--- config.mk ---
export PLATFORM = asap7
export DESIGN_NAME = if_stage_flat
export DESIGN_NICKNAME = d
export VERILOG_FILES = /design/src/rtl/if_stage_if.sv /design/src/rtl/if_stage.sv /design/src/flat_wrapper.sv
export SDC_FILE = /design/constraint.sdc
export NUM_CORES = 1
export LEC_CHECK = 0
export ABC_AREA = 1
export BUFFER_PORTS_ARGS = -buffer_cell BUFx3_ASAP7_75t_R
export CAP_MARGIN = 20
export CORE_MARGIN = 0.5
export CORE_UTILIZATION = 25
export CORNER = BC
export CTS_BUF_LIST = BUFx16f_ASAP7_75t_R
export CTS_CLUSTER_SIZE = 25
export DETAILED_ROUTE_END_ITERATION = 8
export PLACE_DENSITY = 0.44
export SETUP_SLACK_MARGIN = 40.0
export SLEW_MARGIN = 10
export SYNTH_ARGS = -nofsm -noshare
export SYNTH_HDL_FRONTEND = slang
export SYNTH_SLANG_ARGS = --single-unit
--- constraint.sdc ---
# times in ps, capacitances in fF
create_clock -name clk -period 750 [get_ports clk]
set_clock_uncertainty 15 [all_clocks]
set_input_delay 112.5 -clock clk [delete_from_list [all_inputs] [get_ports clk]]
set_output_delay 112.5 -clock clk [all_outputs]
set_load 1 [all_outputs]
--- src/rtl/if_stage_if.sv ---
// Fetch-stage bus: hazard/redirect controls in, imem port, IF/ID register and counters out.
// master = environment (hazard unit, EX/ID, instruction memory); slave = if_stage.
interface if_stage_if #(
  parameter int unsigned IMEM_AW = 10,
  parameter int unsigned CNT_W   = 32
);
  logic               stall;
  logic               redirect;
  logic [31:0]        redirect_pc;
  logic               flush;
  logic [IMEM_AW-1:0] imem_addr;
  logic [31:0]        imem_rdata;
  logic [31:0]        pc;
  logic [31:0]        ifid_instr;
  logic [31:0]        ifid_pc4;
  logic               ifid_valid;
  logic               misalign_err;
  logic [CNT_W-1:0]   fetch_cnt;
  logic [CNT_W-1:0]   stall_cnt;

  modport master (
    output stall, redirect, redirect_pc, flush, imem_rdata,
    input  imem_addr, pc, ifid_instr, ifid_pc4, ifid_valid, misalign_err, fetch_cnt, stall_cnt
  );

  modport slave (
    input  stall, redirect, redirect_pc, flush, imem_rdata,
    output imem_addr, pc, ifid_instr, ifid_pc4, ifid_valid, misalign_err, fetch_cnt, stall_cnt
  );
endinterface

--- src/rtl/if_stage.sv ---
// MIPS instruction-fetch stage: PC register, IF/ID pipeline register, stall/redirect/flush
// handling, sticky misaligned-redirect flag and saturating fetch/stall counters.
module if_stage #(
  parameter logic [31:0] RESET_PC = 32'h0000_3000,
  parameter int unsigned IMEM_AW  = 10,
  parameter int unsigned CNT_W    = 32
) (
  input  logic      clk,
  input  logic      rst,
  if_stage_if.slave bus
);

  logic [31:0]      pc_q, pc_d;
  logic [31:0]      instr_q, instr_d;
  logic [31:0]      pc4_q, pc4_d;
  logic             valid_q, valid_d;
  logic             misalign_q, misalign_d;
  logic [CNT_W-1:0] fetch_cnt_q, fetch_cnt_d;
  logic [CNT_W-1:0] stall_cnt_q, stall_cnt_d;
  logic [31:0]      pc_plus4;

  assign pc_plus4 = pc_q + 32'd4;

  // Redirect beats stall for the PC; flush/redirect beat stall for IF/ID.
  always_comb begin
    pc_d        = pc_q;
    instr_d     = instr_q;
    pc4_d       = pc4_q;
    valid_d     = valid_q;
    misalign_d  = misalign_q | (bus.redirect && (bus.redirect_pc[1:0] != 2'b00));
    fetch_cnt_d = fetch_cnt_q;
    stall_cnt_d = stall_cnt_q;

    if (bus.redirect) begin
      pc_d = {bus.redirect_pc[31:2], 2'b00};
    end else if (!bus.stall) begin
      pc_d = pc_plus4;
    end

    if (bus.flush || bus.redirect) begin
      instr_d = 32'h0;
      pc4_d   = 32'h0;
      valid_d = 1'b0;
    end else if (!bus.stall) begin
      instr_d = bus.imem_rdata;
      pc4_d   = pc_plus4;
      valid_d = 1'b1;
      if (!(&fetch_cnt_q)) fetch_cnt_d = fetch_cnt_q + CNT_W'(1);
    end

    if (bus.stall && !(&stall_cnt_q)) stall_cnt_d = stall_cnt_q + CNT_W'(1);
  end

  always_ff @(posedge clk) begin
    if (rst) begin
      pc_q        <= RESET_PC;
      instr_q     <= 32'h0;
      pc4_q       <= 32'h0;
      valid_q     <= 1'b0;
      misalign_q  <= 1'b0;
      fetch_cnt_q <= '0;
      stall_cnt_q <= '0;
    end else begin
      pc_q        <= pc_d;
      instr_q     <= instr_d;
      pc4_q       <= pc4_d;
      valid_q     <= valid_d;
      misalign_q  <= misalign_d;
      fetch_cnt_q <= fetch_cnt_d;
      stall_cnt_q <= stall_cnt_d;
    end
  end

  // Upper PC bits intentionally alias into the instruction memory.
  assign bus.imem_addr    = pc_q[IMEM_AW+1:2];
  assign bus.pc           = pc_q;
  assign bus.ifid_instr   = instr_q;
  assign bus.ifid_pc4     = pc4_q;
  assign bus.ifid_valid   = valid_q;
  assign bus.misalign_err = misalign_q;
  assign bus.fetch_cnt    = fetch_cnt_q;
  assign bus.stall_cnt    = stall_cnt_q;

endmodule
--- src/flat_wrapper.sv ---
// flat-port wrapper written by rule: the top's interface ports become plain ports
module if_stage_flat 
#(
  parameter logic [31:0] RESET_PC = 32'h0000_3000,
  parameter int unsigned IMEM_AW  = 10,
  parameter int unsigned CNT_W    = 32
)
  (clk, rst, bus_stall, bus_redirect, bus_redirect_pc, bus_flush, bus_imem_rdata, bus_imem_addr, bus_pc, bus_ifid_instr, bus_ifid_pc4, bus_ifid_valid, bus_misalign_err, bus_fetch_cnt, bus_stall_cnt);
  if_stage_if #(.IMEM_AW(IMEM_AW), .CNT_W(CNT_W)) bus_i ();
  input  logic clk;
  input  logic rst;
  input wire logic [$bits(bus_i.stall)-1:0] bus_stall;
  input wire logic [$bits(bus_i.redirect)-1:0] bus_redirect;
  input wire logic [$bits(bus_i.redirect_pc)-1:0] bus_redirect_pc;
  input wire logic [$bits(bus_i.flush)-1:0] bus_flush;
  input wire logic [$bits(bus_i.imem_rdata)-1:0] bus_imem_rdata;
  output wire logic [$bits(bus_i.imem_addr)-1:0] bus_imem_addr;
  output wire logic [$bits(bus_i.pc)-1:0] bus_pc;
  output wire logic [$bits(bus_i.ifid_instr)-1:0] bus_ifid_instr;
  output wire logic [$bits(bus_i.ifid_pc4)-1:0] bus_ifid_pc4;
  output wire logic [$bits(bus_i.ifid_valid)-1:0] bus_ifid_valid;
  output wire logic [$bits(bus_i.misalign_err)-1:0] bus_misalign_err;
  output wire logic [$bits(bus_i.fetch_cnt)-1:0] bus_fetch_cnt;
  output wire logic [$bits(bus_i.stall_cnt)-1:0] bus_stall_cnt;
  assign bus_i.stall = bus_stall;
  assign bus_i.redirect = bus_redirect;
  assign bus_i.redirect_pc = bus_redirect_pc;
  assign bus_i.flush = bus_flush;
  assign bus_i.imem_rdata = bus_imem_rdata;
  assign bus_imem_addr = bus_i.imem_addr;
  assign bus_pc = bus_i.pc;
  assign bus_ifid_instr = bus_i.ifid_instr;
  assign bus_ifid_pc4 = bus_i.ifid_pc4;
  assign bus_ifid_valid = bus_i.ifid_valid;
  assign bus_misalign_err = bus_i.misalign_err;
  assign bus_fetch_cnt = bus_i.fetch_cnt;
  assign bus_stall_cnt = bus_i.stall_cnt;
  if_stage #(.RESET_PC(RESET_PC), .IMEM_AW(IMEM_AW), .CNT_W(CNT_W)) u_core (.clk(clk), .rst(rst), .bus(bus_i));
endmodule
### Yosys cells after proc, flatten, opt, wreduce, memory -nomap -nowiden

Cells that the tools add are included.

| storage, ports and cells | value |
|---|---|
| register bits | 162 |
| output and inout bits | 172 |

| operators by class | value |
|---|---|
| add/subtract/negate cells | 3 |
| eq/ne operators | 1 |
| multiplexer cells | 2 |
| bitwise operators | 4 |
| reduce and logical (&&, ||, !) cells | 10 |

Operator list:

| cell | count |
|---|---|
| adder 32 x 1 -> 32 bit (second input constant) | 2 |
| two-way mux 32 bit | 2 |
| AND reduction 32 bit | 2 |
| adder 32 x 3 -> 32 bit (second input constant) | 1 |
| OR reduction 2 bit | 2 |
| inverter 1 bit | 3 |
| AND reduction 3 bit | 1 |
| logical AND 1 bit | 2 |
| != test 2 x 1 -> 1 bit (second input constant) | 1 |
| nonzero test 2 bit | 1 |
| logical NOT 1 bit | 1 |
| logical OR 1 bit | 1 |
| bitwise OR 1 bit | 1 |

### Depth between registers and ports, before layout

Gate-level depths: netlist of run 1.

| logic depth | value |
|---|---|
| depth in word-level cells | 3 |
| mapped depth | 10 |
| gate-level depth less buffers | 9 |

### Worst setup path after synthesis of run 1

OpenSTA, ideal clock, no wires.

| timing | value |
|---|---|
| path type | input-to-reg |
| start point | in bus_stall |
| end point | reg u_core.fetch_cnt_q[23], in the netlist u_core.bus.fetch_cnt[23] |
| arrival time | 255.0 ps |
| required time | 721.0 ps |
| setup slack | 466.0 ps |
| cell stages on the path | 8 |
| buffers on the path | 2 |
| path through | BUFx2 -> INVx1 -> AND2x2 -> OAI21x1 -> INVx3 -> BUFx3 -> OAI21x1 -> AOI21x1 |

| between the ends | value |
|---|---|
| cells in the longest elaborated chain, start to end | 2 |

Ends and longest elaborated chain:

| item | RTL line | RTL |
|---|---|---|
| start, declared | flat_wrapper.sv:12 | `input wire logic [$bits(bus_i.stall)-1:0] bus_stall;` |
| inverter 1 bit (no source line) | - |  |
| AND reduction 3 bit (no source line) | - |  |
| end signal, assigned | if_stage.sv:69 | `fetch_cnt_q <= fetch_cnt_d;` |
| end, declared | if_stage.sv:18 | `logic [CNT_W-1:0] fetch_cnt_q, fetch_cnt_d;` |

No other way between the ends.
A chain may end at the register's enable or synchronous reset.

### Worst setup path after layout of run 1

| timing | value |
|---|---|
| start point | in bus_stall |
| end point | reg u_core.fetch_cnt_q[1], in the netlist u_core.bus.fetch_cnt[1] |

Same word-level chain as after synthesis.

==> run_results.csv, run 1 <==
group,metric,value,unit
outcome,status,"complete, no violations",
routing,vias,10600,
sta,fin_setup_tns,0,ps
placement,gp_congestion,0.537,
setup_path,required,770,ps
clocking,cts_resized,0,
die,ios,241,
clocking,cts.sinks,158,
die,dieArea,626,um^2
synthesis,syn_inst,1256,
routing,drt-total-wl,3740,um
synthesis,ys_ff_latch,158,
sta,fmax,2580,MHz
clocking,cts_hold_buf,0,
worst_hold_path,hp-class,"register to register",
die,row_count,88,
setup_path,crit_fanout,46,
routing,via_per_inst,6.45,
clocking,cts_tree,"done",
sta,period_share,51.7,%
setup_path,path_class,"primary input to register",
sta,worst_slew_pin_slew,184,ps
sta,rsz0062_at_grt,"no",
final_layout,layout_common_cells,"BUFx3 (242), NOR2x1 (203), INVx1 (193)",
setup_path,cp.arrival,408,ps
placement,io_buffer_count,236,
setup_path,crit_slowest_cell,"INVx3",
global_routing,grt_pass1_vias,10200,
routing,drtIter0Drc,87,
die,start_util,25.3,%
global_routing,track_usage,7.43,%
final_layout,nets,1527,
final_layout,final_common_cell,"BUFx3",
clocking,cts.htree.levels,4,
routing,wl_m4,228,um
synthesis,yosysSeqAreaShare,31.9,%
die,die_w,25.0,um
setup_path,cp_slowest_stage_delay,56,ps
routing,route.m3.wl,1820,um
final_layout,layout-drive-gt1-share,28.4,%
die,fp.dieH,25.0,um
synthesis,synth-async-reset-ratio,0,%
final_layout,syn_to_final_growth,20.3,%
die,core_area,570,um^2
setup_path,worstSetupStartpointType,"primary input",
placement,hpwl,2800,um
sta,max_slew_margin,42.7,%
synthesis,ys_warn_count,1,
run,drv_cap,0,
routing,drt_pass1_iterations,4,
routing,wl_m2,1570,um
setup_path,crit_chain,"BUFx3 > INVx3 > AND2x2 > OAI21x1 > BUFx3 > INVx3 > NAND2x1 > NAND2x1 > NOR2x1",
power_and_ir_drop,power_density,4740,nW/um^2
power_and_ir_drop,leakage,107,nW
routing,final_antenna_net_count,0,
clocking,clkTransAtPathRegs,10,ps
sta,hold_viol_final,0,
global_routing,grt_max_degree,63,
clocking,clkLatencyLatePin,57,ps
synthesis,ys.flop_type,"DFFHQNx1",
clocking,cts_buffer_depth,2,
sta,slew_viol_final,0,
sta,setup_viol,0,
synthesis,avgSynthCellArea,0.115,um^2
power_and_ir_drop,irDropWorstVdd,1.98,mV
placement,place_area,166,um^2
global_routing,overflow,0,
clocking,cts_buffers,17,
clocking,root_buffer,"BUFx16f",
clocking,postCtsSetupBuffers,0,
sta,period_minus_slack,388,ps
final_layout,n_antenna_cell,0,
synthesis,syn_area,144,um^2
synthesis,synth_cell_types,30,
final_layout,fin_area,174,um^2
routing,wl_per_cell,2.27,um
setup_path,cp-end-kind,"register",
global_routing,grt_first_pass_wirelength,5630,um
routing,post-route-drc-count,0,
## sequential cells by signal, summed over array words and instances (netlist names)
signal	cells
u_core.bus.fetch_cnt	32
u_core.bus.misalign_err	1
u_core.bus.ifid_instr	32
u_core.bus.pc	30
u_core.bus.ifid_pc4	30
u_core.bus.stall_cnt	32
u_core.bus.ifid_valid	1
## area by class of cell
cell class | instances | area, um^2
Clock buffer | 20 | 6.42
Clock inverter | 10 | 0.671
Fill cell | 2794 | 396
Inverter | 198 | 8.76
Multi-Input combinational cell | 833 | 84.3
Sequential cell | 158 | 46.1
Tap cell | 176 | 5.13
Tie cell | 4 | 0.175
Timing Repair Buffer | 246 | 22.0
## path summary, 6_finish.rpt
check / start / to / slack, ps / cells past startpoint
min reg2reg: u_core.bus.stall_cnt[18] / u_core.bus.stall_cnt[18] / 26 / 1
max reg2reg: u_core.bus.stall_cnt[0] / u_core.bus.stall_cnt[30] / 389 / 10
min: u_core.bus.stall_cnt[18] / u_core.bus.stall_cnt[18] / 26 / 1
max: bus_stall / u_core.bus.fetch_cnt[1] / 362 / 9
## routing by layer
metal	track usage [%]	share of wire, %	vias to the layer above
M4	2.09	6.1	140
M3	15.0	49	424
M2	16.6	42	5746
M5	2.39	3.2	0
M1	-	-	4305
M7	0	0	-
M6	0	0	0
## through the flow
stage	power (W)	cells	util, %	setup WS (ps)	hold slack (ps)
6_report	0.000822	1645	30.5	362	26.0
5_1_grt	0.000846	1645	30.5	346	27.2
4_1_cts	0.000832	1645	30.5	362	25.9
3_5_place_dp	0.000433	1615	29.2	305	25.6
3_3_place_gp	0.000432	1611	29.1	294	25.3
2_1_floorplan	0.000404	1259	-	466	23.9
## Yosys cell counts, types with 3 or more instances
library cell,n,area (um^2)
NAND2x1,178,15.6
BUFx3,5,0.437
NOR2x1,203,17.8
BUFx2,58,4.23
NOR3x1,12,1.92
AND2x2,70,6.12
AO22x1,8,1.05
NAND3x1,29,4.65
AOI22x1,20,2.92
XOR2x2,19,3.05
AND4x1,4,0.408
AO21x1,66,5.77
OAI21x1,56,6.53
OA21x2,39,3.98
AOI21x1,95,11.1
DFFHQNx1,158,46.1
OR2x2,3,0.262
AND3x1,22,1.92
INVx2,3,0.175
INVx1,194,8.49
## report_power, final
part	switching (W)	leakage, nW	total (W)	internal (W)
combinational	0.0000489	74.5	0.0000892	0.0000402
sequential	0.00000734	25.9	0.000334	0.000326
clock	0.000150	6.95	0.000399	0.000249
## kinds of logic (layout without fill, tap and decap cells)
family | count (synthesis) | in the layout | share of synthesized area, %
AND/OR/NAND/NOR | 528 | 528 | 34.4
AO/OA/AOI/OAI | 286 | 286 | 22.0
buffers and inverters | 264 | 474 | 9.55
flip-flops | 158 | 158 | 31.9
XOR/XNOR | 19 | 19 | 2.11
other | 1 | 4 | 0.0303
## worst max-delay path, delay by kind of cell
kind	cells	cell delay, ps
AO/OA/AOI/OAI	1	6
AND/OR/NAND/NOR	4	85
buffers and inverters	4	183
Note: power is estimated with default switching activity, not from simulation.
==> inputs of run 2 (changes only) <==
==> constraint.sdc (replaced) <==
# times in ps, capacitances in fF
create_clock -name clk -period 360 [get_ports clk]
set_clock_uncertainty 15 [all_clocks]
set_input_delay 54 -clock clk [delete_from_list [all_inputs] [get_ports clk]]
set_output_delay 54 -clock clk [all_outputs]
set_load 1 [all_outputs]
==> run_results.csv, run 2 (synthesized netlist as in run 1, its figures left out) <==
group,metric,value,unit
final_layout,final_common_cell,"BUFx3",
sta,max_slew_margin,34.4,%
power_and_ir_drop,power_density,9830,nW/um^2
setup_path,cp-end-kind,"register",
final_layout,layout_common_cells,"BUFx3 (243), NOR2x1 (203), INVx1 (194)",
sta,period_share,81.5,%
final_layout,n_antenna_cell,0,
run,drv_cap,0,
setup_path,crit_family,"simple AND/OR/NAND/NOR gates",
die,ios,241,
routing,drt-total-wl,3730,um
die,fp.dieH,25.0,um
setup_path,crit_chain,"NOR2x2 > NAND2x2 > NOR2x2 > AND2x4 > INVx2 > OAI21x1 > BUFx3 > OR2x2 > AOI21x1",
sta,rsz0062_at_grt,"no",
sta,slew_viol_final,0,
sta,setup_viol,0,
sta,fin_ws,66.6,ps
placement,hpwl,2760,um
global_routing,overflow,0,
clocking,clkLatencyLatePin,51,ps
setup_path,worstSetupStartpointType,"register",
sta,hold_slack,5.85,ps
clocking,cts_tree,"done",
power_and_ir_drop,irDropWorstVdd,4.10,mV
placement,detailedPlace.worstSlack,70.5,ps
die,row_count,88,
setup_path,cp.arrival,317,ps
placement,io_buffer_count,236,
clocking,cts_buffer_depth,2,
die,core_area,570,um^2
die,die_w,25.0,um
routing,post-route-drc-count,0,
routing,wl_per_cell,2.25,um
setup_path,crit_slowest_cell,"DFFHQNx1",
routing,via_per_inst,6.36,
placement,place_area,166,um^2
global_routing,grt_first_pass_wirelength,5610,um
clocking,cts.htree.levels,4,
setup_path,worst-path-buf-inv,2,
sta,period_minus_slack,293,ps
final_layout,syn_to_final_growth,20.8,%
global_routing,grt_max_degree,94,
power_and_ir_drop,leakage,107,nW
sta,worst_slew_pin_slew,210,ps
routing,drtIter0Drc,116,
sta,fmax,3410,MHz
final_layout,multiInputGateArea,84.3,um^2
routing,final_antenna_net_count,0,
worst_hold_path,hp-class,"primary input to register",
clocking,postCtsSetupBuffers,0,
sta,fin_setup_tns,0,ps
clocking,cts.sinks,158,
die,dieArea,626,um^2
setup_path,cp_slowest_stage_delay,55,ps
clocking,clkTransAtPathRegs,11,ps
setup_path,required,384,ps
setup_path,cpMostUsedCell,"NOR2x2",
clocking,cts_buffers,17,
final_layout,fin_area,174,um^2
setup_path,crit_fanout,41,
clocking,root_buffer,"BUFx16f",
final_layout,regArea,46.1,um^2
outcome,status,"complete, no violations",
setup_path,path_class,"register to register",
global_routing,grt_pass1_vias,10100,
die,start_util,25.3,%
placement,gp_congestion,0.537,
final_layout,nFillCells,2778,
global_routing,track_usage,7.41,%
routing,drt_pass1_iterations,4,
final_layout,nets,1540,
routing,vias,10600,
final_layout,layout-drive-gt1-share,29.0,%
final_layout,fin_util,30.6,%
sta,hold_viol_final,0,
run 2: changes by cell type in the layout (fill, tap and decap cells not counted), moves of 2 or more:
cell,delta
INVx3,+2
INVx2,-4
BUFx2,+14
INVx5,+4
run 2: path summary, 6_finish.rpt:
kind | start | endpoint | slack [ps] | cells after the start
hold reg to reg | u_core.bus.fetch_cnt[2] | u_core.bus.fetch_cnt[2] | 26 | 1
setup reg to reg | u_core.bus.stall_cnt[0] | u_core.bus.stall_cnt[18] | 67 | 9
setup / recovery | u_core.bus.stall_cnt[0] | u_core.bus.stall_cnt[18] | 67 | 9
hold / removal | bus_redirect_pc[25] | u_core.bus.pc[25] | 6 | 3
run 2: per-layer routing:
layer / routed length, um / GRT usage, % / vias up
M7: 0 / 0 / -
M1: - / - / 4333
M3: 1740 / 14.2 / 407
M4: 256 / 2.54 / 144
M2: 1590 / 17.0 / 5669
M6: 0 / 0 / 0
M5: 135 / 2.45 / 0
run 2: power breakdown:
part | internal (W) | switching, W
combinational | 0.0000840 | 0.000103
sequential | 0.000680 | 0.0000153
clock | 0.000500 | 0.000330
total | 0.00126 | 0.000448
run 2: repair_timing:
action / in CTS / in global routing
hold buffers: 14 / 0
gates resized for setup: 0 / 0
endpoints found under the hold margin: 14 / 0
endpoints found under the setup margin: 0 / 0
run 2: final cells by class:
class / count / area share, %
Tie cell: 4 / 0.100
Sequential cell: 158 / 26.5
Clock inverter: 13 / 0.594
Timing Repair Buffer: 259 / 13.0
Clock buffer: 19 / 3.50
Tap cell: 176 / 2.95
Multi-Input combinational cell: 833 / 48.4
Inverter: 198 / 5.03
run 2: metrics by stage:
step           power (W)  instances
3_3_place_gp    0.000900       1614
2_1_floorplan   0.000841       1259
3_5_place_dp    0.000899       1614
6_report         0.00171       1660
5_1_grt          0.00176       1660
4_1_cts          0.00173       1660
run 2: worst reg2reg max path: stages (launching register included):
cell and delay [ps]:
DFFHQNx1 55, NOR2x2 23, NAND2x2 23, NOR2x2 23
AND2x4 24, INVx2 7, OAI21x1 10, BUFx3 50
OR2x2 41, AOI21x1 9
==> inputs of run 3 (changes only) <==
==> constraint.sdc (replaced) <==
# times in ps, capacitances in fF
create_clock -name clk -period 300 [get_ports clk]
set_clock_uncertainty 15 [all_clocks]
set_input_delay 45 -clock clk [delete_from_list [all_inputs] [get_ports clk]]
set_output_delay 45 -clock clk [all_outputs]
set_load 1 [all_outputs]
==> run_results.csv, run 3 (synthesized netlist as in run 1, its figures left out) <==
group,metric,value,unit
outcome,status,"complete, no violations",
die,ios,241,
routing,drtIter0Drc,111,
routing,drt_pass1_iterations,4,
run,drv_cap,0,
final_layout,nFillCells,2786,
sta,fmax,3790,MHz
power_and_ir_drop,leakage,110,nW
sta,fin_setup_tns,0,ps
clocking,cts_buffer_depth,2,
sta,rsz0062_at_grt,"yes",
setup_path,r2r_cells,9,
die,start_util,25.3,%
final_layout,layout-drive-gt1-share,31.2,%
clocking,root_buffer,"BUFx16f",
setup_path,cp_num_cells,9,
sta,max_slew_margin,60.2,%
clocking,cts.htree.levels,4,
setup_path,cp-end-kind,"register",
clocking,clkTransAtPathRegs,12,ps
setup_path,required,324,ps
clocking,clkLatencyLatePin,51,ps
routing,route.m3.wl,1770,um
routing,vias,10800,
final_layout,nets,1582,
setup_path,cp-startpoint,"u_core.bus.stall_cnt[1]",
sta,hold_slack,3.66,ps
setup_path,reg2reg_to,"u_core.bus.stall_cnt[26]",
routing,drt-total-wl,3730,um
routing,wl_m4,229,um
global_routing,overflow,0,
placement,gp_congestion,0.542,
power_and_ir_drop,power_density,11500,nW/um^2
setup_path,cp.arrival,288,ps
routing,wl_per_cell,2.19,um
sta,period_minus_slack,264,ps
final_layout,regArea,46.1,um^2
setup_path,r2r_slack,36,ps
setup_path,crit_chain,"NOR2x2 > NAND2x2 > NOR2x2 > AND2x4 > INVx2 > OAI21x1 > BUFx10 > OA21x2 > NOR2x1",
setup_path,r2r_start,"u_core.bus.stall_cnt[1]",
die,core_area,570,um^2
clocking,cts_buffers,17,
sta,worst_slew_pin_slew,127,ps
routing,final_antenna_net_count,0,
die,row_count,88,
final_layout,fin_cells,1702,
routing,wl_m2,1600,um
setup_path,path_class,"register to register",
routing,highest_layer,"M5",
power_and_ir_drop,irDropWorstVdd,5.62,mV
setup_path,worstSetupStartpointType,"register",
setup_path,cpMostUsedCell,"NOR2x2",
placement,dpl.cell_count,1619,
setup_path,crit_slowest_cell,"DFFHQNx1",
clocking,cts.sinks,158,
setup_path,crit_family,"simple AND/OR/NAND/NOR gates",
placement,io_buffer_count,236,
clocking,cts_tree,"done",
final_layout,multiInputGateArea,84.4,um^2
global_routing,grt_first_pass_wirelength,5670,um
setup_path,crit_fanout,41,
die,die_w,25.0,um
final_layout,syn_to_final_growth,23.2,%
setup_path,cp_slowest_stage_delay,49,ps
placement,hpwl,2780,um
final_layout,n_antenna_cell,0,
global_routing,grt_pass1_vias,10400,
setup_path,worst-path-buf-inv,2,
final_layout,final_common_cell,"BUFx3",
die,dieArea,626,um^2
worst_hold_path,hp-class,"primary input to register",
die,fp.dieH,25.0,um
global_routing,track_usage,7.42,%
final_layout,layout_common_cells,"BUFx3 (251), NOR2x1 (203), INVx1 (193)",
routing,post-route-drc-count,0,
setup_path,crit_path_end,"u_core.bus.stall_cnt[26]",
global_routing,grt_max_degree,64,
sta,hold_viol_final,0,
sta,setup_viol,0,
sta,slew_viol_final,0,
sta,period_share,87.9,%
routing,via_per_inst,6.36,
==> run 3: cell types whose count changed in the layout (fill, tap and decap cells not counted), sizes merged <==
cell  before  now
INV      211  212
BUF      278  319
==> run 3: where the power goes <==
part | switching [W] | leakage [nW] | total (W) | internal, W
registers | 0.0000181 | 25.9 | 0.000834 | 0.000816
clock network | 0.000394 | 6.67 | 0.000967 | 0.000573
logic | 0.000128 | 77.4 | 0.000240 | 0.000112
total | 0.000540 | 110 | 0.00204 | 0.00150
==> run 3: worst min-delay path by stage <==
stage                                       start  slack (ps)                       end  cells after the start
after global routing            bus_imem_rdata[2]         0.9  u_core.bus.ifid_instr[2]                      3
after global placement    u_core.bus.fetch_cnt[2]          25   u_core.bus.fetch_cnt[2]                      1
after floorplan           u_core.bus.fetch_cnt[2]          24   u_core.bus.fetch_cnt[2]                      1
after detailed placement  u_core.bus.fetch_cnt[2]          25   u_core.bus.fetch_cnt[2]                      1
after CTS                       bus_imem_rdata[6]         0.1  u_core.bus.ifid_instr[6]                      3
final                           bus_imem_rdata[6]           4  u_core.bus.ifid_instr[6]                      3
==> run 3: timing repair <==
action	in CTS	in global routing
endpoints found under the setup margin	27	44
hold buffers	43	0
setup buffers	0	8
gates resized for setup	6	5
hold endpoints to repair	40	0
pin swaps	0	1
==> run 3: final cells by class <==
class	count	share of cell area [%]
multi-input combinational	833	47.5
sequential	158	25.9
timing repair buffer	301	14.7
inverter	198	4.96
clock buffer	18	3.25
tap	176	2.89
clock inverter	14	0.632
tie	4	0.0985
==> run 3: worst register-to-register path: cells and delay by family (launching register included) <==
family,cells,stage delay [ps]
AND/OR/NAND/NOR,5,95
AO/OA/AOI/OAI,2,56
flip-flops,1,49
buffers and inverters,2,38
==> run 3: layer usage <==
layer	track usage, %	vias to the layer above
M1	-	4417
M2	16.9	5834
M3	14.6	422
M4	2.25	144
M5	2.33	0
M6	0	0
M7	0	-
==> run 3: through the flow <==
stage          worst slack (ps)  instance area [um^2]  power, W  utilization (%)
2_1_floorplan              57.4                   144   0.00101                -
3_3_place_gp               36.1                   167   0.00108             29.3
3_5_place_dp               35.6                   167   0.00108             29.3
4_1_cts                    40.7                   177   0.00206             31.0
5_1_grt                    32.1                   178   0.00210             31.2
6_report                   36.2                   178   0.00204             31.2
